File: src/rtl/mux_ctrl_pkg.sv
// Shared types and defaults for the mux select controller.
// Holds the debounce FSM state type and counter-width helper.
package mux_ctrl_pkg;

  typedef enum logic [1:0] {
    IDLE,
    DB_PRESS,
    HELD,
    DB_REL
  } db_state_t;

  localparam int DB_CYCLES_DEF   = 1_000_000;
  localparam int AUTO_CYCLES_DEF = 100_000_000;

  // Counter width for a terminal count of n-1, never below one bit.
  function automatic int cnt_w(input int n);
    return (n > 1) ? $clog2(n) : 1;
  endfunction

endpackage

File: src/rtl/mux_sel_ctrl_sync2.sv
// sync2: parameterised two-flop synchroniser for asynchronous inputs.
// Ports: clk, rst_n (sync, active-low), d_i[W] raw in, q_o[W] synchronised out.
module sync2 #(
  parameter int W = 1
) (
  input  logic         clk,
  input  logic         rst_n,
  input  logic [W-1:0] d_i,
  output logic [W-1:0] q_o
);

  logic [W-1:0] s1_q;
  logic [W-1:0] s2_q;

  always_ff @(posedge clk) begin
    if (!rst_n) begin
      s1_q <= '0;
      s2_q <= '0;
    end else begin
      s1_q <= d_i;
      s2_q <= s1_q;
    end
  end

  assign q_o = s2_q;

endmodule

File: src/rtl/mux_sel_ctrl.sv
// mux_sel_ctrl: synchronises switches A/B and a button, debounces the
// button and toggles mux select S once per clean press.
// Ports: clk, rst_n (sync, active-low), btn_i, sw_a_i[W], sw_b_i[W] in;
//   a_o[W], b_o[W], sel_o, sel_pulse_o out.
// Optional AUTO_TOGGLE_EN: adds auto_i and a periodic auto-toggle.
module mux_sel_ctrl
  import mux_ctrl_pkg::*;
#(
  parameter int W           = 4,
  parameter int DB_CYCLES   = DB_CYCLES_DEF,
  parameter int AUTO_CYCLES = AUTO_CYCLES_DEF
) (
  input  logic         clk,
  input  logic         rst_n,
  input  logic         btn_i,
  input  logic [W-1:0] sw_a_i,
  input  logic [W-1:0] sw_b_i,
  output logic [W-1:0] a_o,
  output logic [W-1:0] b_o,
  output logic         sel_o,
  output logic         sel_pulse_o
`ifdef AUTO_TOGGLE_EN
  ,
  input  logic         auto_i
`endif
);

  localparam int CW = cnt_w(DB_CYCLES);
  localparam logic [CW-1:0] CMAX = CW'(DB_CYCLES - 1);

  logic           btn_s;
  logic [2*W-1:0] sw_s;

  sync2 #(.W(1)) u_sync_btn (
    .clk   (clk),
    .rst_n (rst_n),
    .d_i   (btn_i),
    .q_o   (btn_s)
  );

  sync2 #(.W(2*W)) u_sync_sw (
    .clk   (clk),
    .rst_n (rst_n),
    .d_i   ({sw_a_i, sw_b_i}),
    .q_o   (sw_s)
  );

  assign a_o = sw_s[2*W-1:W];
  assign b_o = sw_s[W-1:0];

  db_state_t     state_q, state_d;
  logic [CW-1:0] cnt_q, cnt_d;
  logic          sel_q, sel_d;
  logic          pulse_q, pulse_d;
  logic          btn_tgl;
  logic          auto_tgl;

  always_ff @(posedge clk) begin
    if (!rst_n) begin
      state_q <= IDLE;
      cnt_q   <= '0;
      sel_q   <= 1'b0;
      pulse_q <= 1'b0;
    end else begin
      state_q <= state_d;
      cnt_q   <= cnt_d;
      sel_q   <= sel_d;
      pulse_q <= pulse_d;
    end
  end

  // A mid-debounce low/high returns to the last stable state, so a
  // bounce shorter than the window never toggles.
  always_comb begin
    state_d = state_q;
    cnt_d   = cnt_q;
    btn_tgl = 1'b0;
    unique case (state_q)
      IDLE: begin
        if (btn_s) begin
          state_d = DB_PRESS;
          cnt_d   = '0;
        end
      end
      DB_PRESS: begin
        if (!btn_s) begin
          state_d = IDLE;
        end else if (cnt_q == CMAX) begin
          state_d = HELD;
          btn_tgl = 1'b1;
        end else begin
          cnt_d = cnt_q + CW'(1);
        end
      end
      HELD: begin
        if (!btn_s) begin
          state_d = DB_REL;
          cnt_d   = '0;
        end
      end
      DB_REL: begin
        if (btn_s) begin
          state_d = HELD;
        end else if (cnt_q == CMAX) begin
          state_d = IDLE;
        end else begin
          cnt_d = cnt_q + CW'(1);
        end
      end
      default: begin
        state_d = IDLE;
        cnt_d   = '0;
      end
    endcase
  end

`ifdef AUTO_TOGGLE_EN
  localparam int AW = cnt_w(AUTO_CYCLES);
  localparam logic [AW-1:0] AMAX = AW'(AUTO_CYCLES - 1);

  logic [AW-1:0] acnt_q, acnt_d;

  always_ff @(posedge clk) begin
    if (!rst_n) begin
      acnt_q <= '0;
    end else begin
      acnt_q <= acnt_d;
    end
  end

  // Button toggle wins a tie with the terminal count and restarts
  // the period, so the two never double-toggle.
  always_comb begin
    acnt_d   = acnt_q;
    auto_tgl = 1'b0;
    if (!auto_i || btn_tgl) begin
      acnt_d = '0;
    end else if (acnt_q == AMAX) begin
      acnt_d   = '0;
      auto_tgl = 1'b1;
    end else begin
      acnt_d = acnt_q + AW'(1);
    end
  end
`else
  assign auto_tgl = 1'b0;
`endif

  always_comb begin
    sel_d   = sel_q ^ (btn_tgl | auto_tgl);
    pulse_d = btn_tgl | auto_tgl;
  end

  assign sel_o       = sel_q;
  assign sel_pulse_o = pulse_q;

endmodule
File: config.mk
export PLATFORM = asap7
export DESIGN_NAME = mux_sel_ctrl
export DESIGN_NICKNAME = d
export VERILOG_FILES = /design/src/rtl/mux_ctrl_pkg.sv /design/src/rtl/mux_sel_ctrl_sync2.sv /design/src/rtl/mux_sel_ctrl.sv
export SDC_FILE = /design/constraint.sdc
export NUM_CORES = 1
export LEC_CHECK = 0
export ABC_CLOCK_PERIOD_IN_PS = 490
export BUFFER_PORTS_ARGS = -buffer_cell BUFx3_ASAP7_75t_R
export CAP_MARGIN = 20
export CORE_MARGIN = 0.5
export CORE_UTILIZATION = 55
export CORNER = WC
export DETAILED_ROUTE_END_ITERATION = 10
export GPL_TIMING_DRIVEN = 0
export PLACE_DENSITY_LB_ADDON = 0.15
export SLEW_MARGIN = 10
export SYNTH_ARGS = -nofsm -noshare
export SYNTH_HDL_FRONTEND = slang
export SYNTH_HIERARCHICAL = 1
export SYNTH_MINIMUM_KEEP_SIZE = 0
export SYNTH_SLANG_ARGS = --single-unit
File: constraint.sdc
# times in ps, capacitances in fF
create_clock -name clk -period 490 [get_ports clk]
set_input_delay 98 -clock clk [delete_from_list [all_inputs] [get_ports clk]]
set_output_delay 98 -clock clk [all_outputs]
set_load 2 [all_outputs]
Yosys cells after proc, flatten, opt, wreduce, memory -nomap -nowiden
Index checks and enable logic that the tools add are counted.

word-level totals
  input bits = 11
  word-level logic and storage cells = 39
  output and inout bits = 10
  register bits after elaboration = 42

operators by class
  eq/ne operators = 10
  mux-type cells = 16
  add/subtract/negate cells = 1
  bitwise gates (word level) = 1
  reduce and logical (&&, ||, !) cells = 3

operators by type and width
  kind                                                                      number
  20-bit 2-to-1 mux                                                         5
  20-bit case mux with 4 select lines                                       1
  20-bit by 1-bit adder with 20-bit output (second input constant)          1
  20-bit == test (second input constant)                                    1
  2-bit 2-to-1 mux                                                          6
  2-bit case mux with 4 select lines                                        1
  4-bit AND reduction                                                       2
  2-bit == test (second input constant)                                     2
  2-bit by 1-bit inequality test with 1-bit output (second input constant)  2
  2-bit inequality test (second input constant)                             2
  1-bit 2-to-1 mux                                                          3
  3-bit by 2-bit inequality test with 1-bit output (second input constant)  1
  3-bit inequality test (second input constant)                             1
  2-bit by 1-bit == test with 1-bit output (second input constant)          1
  2-bit logical NOT                                                         1
  1-bit bitwise XOR                                                         1

Depth between registers and ports, before layout
Gate-level depths: netlist of the first run.

  depth in word-level cells = 5
  gate-level depth with buffers = 8
  mapped depth without buffers = 6

Cells and area by module
Netlist of the first run, hierarchy kept.

by module, submodules not included
  module               cells an instance  instances  area an instance (sq um)
  mux_sel_ctrl         135                1          17.613
  sync2 at u_sync_sw   49                 1          7.611
  sync2 at u_sync_btn  6                  1          0.977

Worst setup path before layout of the first run
Ideal clock, no wire load.

  path type = reg2reg
  start = register cnt_q[0]
  end = register cnt_q[17]
  arrival = 433.7 ps
  period minus slack after synthesis = 461.8 ps
  slack = 28.2 ps
  stages on the path, launching flop included = 7
  path through = DFFHQNx1 > OR3x1 > OR5x1 > BUFx6f > OR4x2 > XOR2x2 > AND2x2

between the ends
  word-level cells in the longest chain between the ends = 4
  elaborated cells on any way between the ends = 6
  those cells by class = add/sub: 1; eq/ne: 1; mux: 4

RTL lines
  item                                                                        RTL line                                 text
  start, declared                                                             mux_sel_ctrl.sv:52                       logic [CW-1:0] cnt_q, cnt_d;
  start signal, assigned                                                      mux_sel_ctrl.sv:66                       cnt_q <= cnt_d;
  20-bit by 1-bit adder with 20-bit output or 20-bit == test (tied branches)  n/a
  20-bit 2-to-1 mux (*)                                                       mux_sel_ctrl.sv:88, mux_sel_ctrl.sv:104
  20-bit 2-to-1 mux, on equally long branches                                 mux_sel_ctrl.sv:102, mux_sel_ctrl.sv:86
  20-bit case mux with 4 select lines (*)                                     mux_sel_ctrl.sv:78                       unique case (state_q)

Mark *: on every way between the ends. The rest lies on a longest branch, timed or not. The select of a mux whose other input is x is not followed.
A chain may end at the register's enable or synchronous reset.

Worst setup path in the final report of the first run
  start = register state_q[1]
  end = register cnt_q[13]

between the ends
  word-level cells in the longest chain between the ends = 3
  elaborated cells on any way between the ends = 10
  those cells by class = eq/ne: 7; mux: 1; reduce/logical: 2

RTL lines
  item                                                                                                 RTL line            text
  start, declared                                                                                      mux_sel_ctrl.sv:51  db_state_t state_q, state_d;
  start signal, assigned                                                                               mux_sel_ctrl.sv:65  state_q <= state_d;
  2-bit by 1-bit == test with 1-bit output (tied with other cells)                                     mux_sel_ctrl.sv:78
  2-bit by 1-bit inequality test with 1-bit output (no line) or 2-bit inequality test (tied branches)  n/a
  4-bit AND reduction (no line)                                                                        n/a

Several ways; a longest one is shown, not always the timed one.

==> impl_metrics.toml, run 1 <==
[run_status]
outcome = "finished, final reports clean"

[drt]
ant_nets = 0
wire_per_inst_um = 1.35
drc_errors = 0
first_pass_iters = 3
num_vias = 1577
drtIter0Drc = 11
wl_um = 367
vias_per_cell = 5.80

[finish]
area_growth_pct = 17.6
drive_above_1_share_pct = 39.2
multi_input_area_sq_um = 11.6
antenna_cells = 0
fin_nets = 232
fillers = 230
ff_latch_area_sq_um = 12.2

[global_route]
track_usage_pct = 8.41
busiest_layer = "M2"
grt_util_m3_pct = 16.9
grt_max_degree = 16
grt_pass1_wl_um = 623
grt.overflow.total = 0
grtUsagem4_pct = 2.86
m2_usage_pct = 18.0
grt_pass1_vias = 1518

[critical_path]
slowest_delay_ps = 113
path_cells = "XOR2x2, OR5x1, BUFx6f, OR5x1, OAI21x1, AND3x2"
cp.arrival_ps = 542
cp_top_family = "simple AND/OR/NAND/NOR gates"
cp.required_ps = 552
critPathBufInv = 1
reg2regPathDepth = 6
crit_fanout = 10
crit_slowest_cell = "DFFHQNx1"
crit_cells = 6
critPathKind = "reg2reg"
crit_path_frequent_cell = "OR5x1"
end_kind = "flop"
worstSetupStartpointType = "flop"

[pwr]
powerDensity_nw_per_um2 = 4870
power.leakage_nw = 430
ir_worst_vdd_uv = 1130

[sta]
fin_crit_sh_pct = 98.0
drv_slew = 0
tightest_slew_ps = 99.8
fmax_mhz = 2080
min_period_ps = 480
finalSetupTns_ps = 0
setup_violations = 0
slew_headroom_pct = 68.8
hold_viol = 0
clock_skew_ps = 9.54
fin_ws_ps = 9.95

[placement]
pre_cts_ws_ps = 12.6
gp_congestion = 0.522
io_buffers = 20
dpl.hpwl_um = 275

[floorplan]
die_y_um = 7.90
ios = 21
chipWidth_um = 7.90
start_util_pct = 56.6
core-area_sq_um = 46.3
std_cell_rows = 25
die_area_sq_um = 62.4

[logic_synthesis]
yosysWarnings = 34
netlist_area_sq_um = 26.2
syn_avg_cell_area_sq_um = 0.138
synth_cell_types = 30
synth_area_leader_cell = "DFFHQNx1"
yosys-top-cells-area = "DFFHQNx1 (47%), AND2x4 (7.2%), INVx1 (5.3%), AND3x1 (4.3%), AND2x2 (3.7%)"
dominantRegCellSynth = "DFFHQNx1"
yosysSeqAreaShare_pct = 46.7
syn_nets = 201
syn_inst = 190
ys_ff_latch = 42
async_flop_share_pct = 0
synth_top_cell_area_share_pct = 46.7

[clock_network]
clock_sinks = 42
htreeDepth = 2
cts-root-buf = "BUFx2"
cts_tree = "done"
clock_path_buffers = 2
cts.clk_slew.worst_paths_ps = 65
cts_buffers = 5
clk_latency_ps = 84

[hold_path]
hp-class = "in2reg"
hold_depth = 2

[run]
maxCapViolations = 0
[cell usage after synthesis, types with 2 or more instances]
master / count
DFFHQNx1: 42
INVx1: 32
AND2x4: 13
AND3x1: 13
AND2x2: 11
OR3x1: 9
NAND2x1: 8
OAI21x1: 7
BUFx2: 6
OR4x1: 6
AND4x1: 5
OA211x2: 4
OR4x2: 4
AO21x1: 3
OA21x2: 3
XNOR2x2: 3
AND5x1: 2
AOI21x1: 2
NOR2x1: 2
OR2x4: 2
OR5x1: 2
XNOR2x1: 2
XOR2x2: 2
[cells by family (layout without fill, tap and decap cells)]
group | count (synthesis) | in the layout | share of synthesized area, %
and+or+nand+nor | 80 | 80 | 31.8
xor gates and xnor gates | 7 | 7 | 4.40
buffers and inverters | 42 | 74 | 9.13
DFF | 42 | 42 | 46.7
AOI/OAI and AO/OA | 19 | 19 | 7.96
[worst reg2reg max path: cells and delay by family (launching register included)]
family | cells | stage delay, ps
buf+inv | 1 | 37
xor+xnor | 1 | 69
flops | 1 | 113
simple gates | 3 | 218
compound gates | 1 | 24
[power by group]
group / switching, mW / internal, mW / leakage [nW]
Sequential: 0.000483 / 0.0806 / 110
Clock: 0.0273 / 0.0321 / 20.6
Combinational: 0.00392 / 0.00521 / 299
Total: 0.0317 / 0.118 / 430
[cell usage in the layout (no fill, tap or decap), drive strengths merged]
master / netlist / routed
NOR3: 1 / 1
NOR2: 2 / 2
DFFHQN: 42 / 42
AND5: 2 / 2
OR5: 2 / 2
XNOR2: 5 / 5
OR2: 2 / 2
AOI21: 2 / 2
AND4: 6 / 6
INV: 33 / 34
OR4: 10 / 10
OA211: 4 / 4
NAND2: 8 / 8
BUF: 9 / 40
AND2: 24 / 24
OR3: 9 / 9
OA21: 3 / 3
AO21: 3 / 3
OAI21: 7 / 7
AND3: 14 / 14
XOR2: 2 / 2
[through the flow]
stage / cells / utilization (%) / cell area [sq um] / hold WS [ps] / total power [mW]
after floorplan: 190 / - / 26.2 / 91.3 / 0.0906
after global placement: 260 / 63.5 / 29.4 / 91.5 / 0.0937
after detailed placement: 260 / 63.5 / 29.4 / 91.9 / 0.0940
after CTS: 269 / 66.1 / 30.6 / 27.3 / 0.151
after global routing: 272 / 66.6 / 30.8 / 20.0 / 0.153
final: 272 / 66.6 / 30.8 / 28.4 / 0.150
[worst paths after layout]
check                                from                            to  slack (ps)
min reg2reg  u_sync_sw/s1_q[1]$_SDFF_PN0_   u_sync_sw/q_o[1]$_SDFF_PN0_          88
min                             sw_b_i[2]  u_sync_sw/s1_q[2]$_SDFF_PN0_          28
max reg2reg       state_q[1]$_SDFFE_PN0P_        cnt_q[13]$_SDFFE_PN0P_          10
max               state_q[1]$_SDFFE_PN0P_        cnt_q[13]$_SDFFE_PN0P_          10
[cell type report]
cell class,instances,share of cell area [%]
inverters,33,4.78
clock inverters,1,0.331
plain buffers,9,3.03
multi-input cells,106,37.5
well taps,50,4.73
repair buffers,24,6.62
clock buffers,7,3.26
flip-flops and latches,42,39.7
[registers in the layout, summed over array words and instances, names as in the netlist]
name             count
sel_o                1
u_sync_sw/q_o        8
u_sync_btn/s1_q      1
sel_pulse_o          1
state_q              2
u_sync_btn/q_o       1
u_sync_sw/s1_q       8
cnt_q               20
[layer usage]
metal	wire [um]	part of all wire [%]
M4	22	6.0
M3	190	52
M7	0	0
M2	140	38
M6	0	0
M5	13	3.5
[timing repair]
action                                  CTS  global route
endpoints found under the hold margin     0             0
gates resized for setup                   0             1
hold buffers                              0             0
endpoints found under the setup margin    1             2
setup buffers                             1             3
(Power assumes the default switching activity.)
==> inputs of run 2 (changes only) <==
--- a/config.mk
+++ b/config.mk
@@ -8,8 +8,10 @@
 export ABC_CLOCK_PERIOD_IN_PS = 490
 export BUFFER_PORTS_ARGS = -buffer_cell BUFx3_ASAP7_75t_R
 export CAP_MARGIN = 20
-export CORE_MARGIN = 0.5
-export CORE_UTILIZATION = 55
+export CELL_PAD_IN_SITES_DETAIL_PLACEMENT = 0
+export CELL_PAD_IN_SITES_GLOBAL_PLACEMENT = 1
+export CORE_MARGIN = 2
+export CORE_UTILIZATION = 36
 export CORNER = WC
 export DETAILED_ROUTE_END_ITERATION = 10
 export GPL_TIMING_DRIVEN = 0
==> impl_metrics.toml, run 2 (synthesis gave the netlist of run 1 again) <==
[finish]
area_growth_pct = 17.9
layout_commonest_cell = "DFFHQNx1"
regMostFlops = "cnt_q"
drive_above_1_share_pct = 39.5
antenna_cells = 0
fillers = 369
layout_common_cells = "DFFHQNx1 (42), INVx1 (31), BUFx3 (21)"
fin_nets = 233
largest_reg_flops = 20

[global_route]
grt_pass1_wl_um = 694
track_usage_pct = 3.50
grt_pass1_vias = 1568
grt_max_degree = 16
grt.overflow.total = 0

[hold_path]
hp-class = "in2reg"

[placement]
io_buffers = 20
pre_cts_ws_ps = 7.44
dpl.hpwl_um = 321
gp_congestion = 0.518

[critical_path]
critPathKind = "reg2reg"
r2r_slack_ps = 15
crit_fanout = 10
worstSetupStartpointType = "flop"
end_kind = "flop"
cp.required_ps = 552
cp.arrival_ps = 537

[drt]
drc_errors = 0
wl_um = 410
wire_per_inst_um = 1.44
vias_per_cell = 5.52
num_vias = 1574
drtIter0Drc = 37
ant_nets = 0
first_pass_iters = 2

[sta]
min_period_ps = 475
hold_viol = 0
clock_skew_ps = 8.26
tightest_slew_ps = 96.1
rsz0062_at_grt = "false"
fmax_mhz = 2110
finalSetupTns_ps = 0
drv_slew = 0
slew_headroom_pct = 70.0
fin_ws_ps = 15.3
fin_crit_sh_pct = 96.9
setup_violations = 0

[pwr]
ir_worst_vdd_uv = 1250
powerDensity_nw_per_um2 = 4340
power.leakage_nw = 422

[floorplan]
die_y_um = 12.5
die_area_sq_um = 157
chipWidth_um = 12.5
ios = 21
std_cell_rows = 31
start_util_pct = 36.9
core-area_sq_um = 71.0

[clock_network]
cts_buffers = 5
cts_tree = "done"
clock_sinks = 42
cts_hold_buf = 0
htreeDepth = 2
cts-root-buf = "BUFx2"
clock_path_buffers = 2
cts.clk_slew.worst_paths_ps = 59
clk_latency_ps = 81

[run]
maxCapViolations = 0

[run_status]
outcome = "finished, final reports clean"
run 2: cell count changes in the layout (fill, tap and decap cells not counted):
cell,before,now
BUFx2,15,17
BUFx24,1,0
run 2: final timing paths:
kind	from	endpoint	cells after the start
max	cnt_q[1]$_SDFFE_PN0P_	cnt_q[17]$_SDFFE_PN0P_	6
min	sw_a_i[0]	u_sync_sw/s1_q[4]$_SDFF_PN0_	2
max reg2reg	cnt_q[1]$_SDFFE_PN0P_	cnt_q[17]$_SDFFE_PN0P_	6
min reg2reg	u_sync_btn/s1_q$_SDFF_PN0_	u_sync_btn/q_o$_SDFF_PN0_	2
run 2: timing repair:
item                       CTS  global route
pin swaps                    1             2
gates resized for setup      1             0
setup buffers                2             3
setup endpoints to repair    1             3
run 2: final cells by class:
class | instances | area (sq um) | share of cell area [%]
multi-input cells | 106 | 11.6 | 37.4
well taps | 62 | 1.81 | 5.85
flip-flops and latches | 42 | 12.2 | 39.7
repair buffers | 25 | 2.11 | 6.85
inverters | 33 | 1.47 | 4.77
clock buffers | 7 | 0.642 | 2.08
clock inverters | 1 | 0.102 | 0.331
plain buffers | 9 | 0.933 | 3.02
run 2: worst max-delay path, stage by stage, from the launching register on:
cell      delay, ps
DFFHQNx1         99
OR3x1            72
OR5x1            85
BUFx6f           38
OR4x2            78
XOR2x2           54
AND2x2           28
run 2: routing by layer:
layer  track usage (%)  wire length, um  vias to the layer above
M1                   -                -                      679
M5                1.51               18                        0
M2                6.58              156                      835
M6                   0                0                        0
M4                1.76               27                       19
M7                   0                0                        -
M3                7.21              207                       41
run 2: metrics by stage:
step	total power [mW]	utilization (%)	cells	hold slack (ps)	cell area, sq um
4_1_cts	0.135	43.2	282	28.5	30.7
5_1_grt	0.138	43.5	285	22.2	30.9
6_report	0.134	43.5	285	32.4	30.9
3_5_place_dp	0.0940	41.9	272	92.2	29.8
3_3_place_gp	0.0939	41.9	272	91.4	29.8
2_1_floorplan	0.0906	-	190	91.3	26.2
run 2: power breakdown:
group          internal, mW  leakage (nW)  switching (mW)  total (mW)
sequential           0.0805           110        0.000478      0.0811
clock                0.0176          11.7          0.0258      0.0434
combinational       0.00533           300         0.00396     0.00959
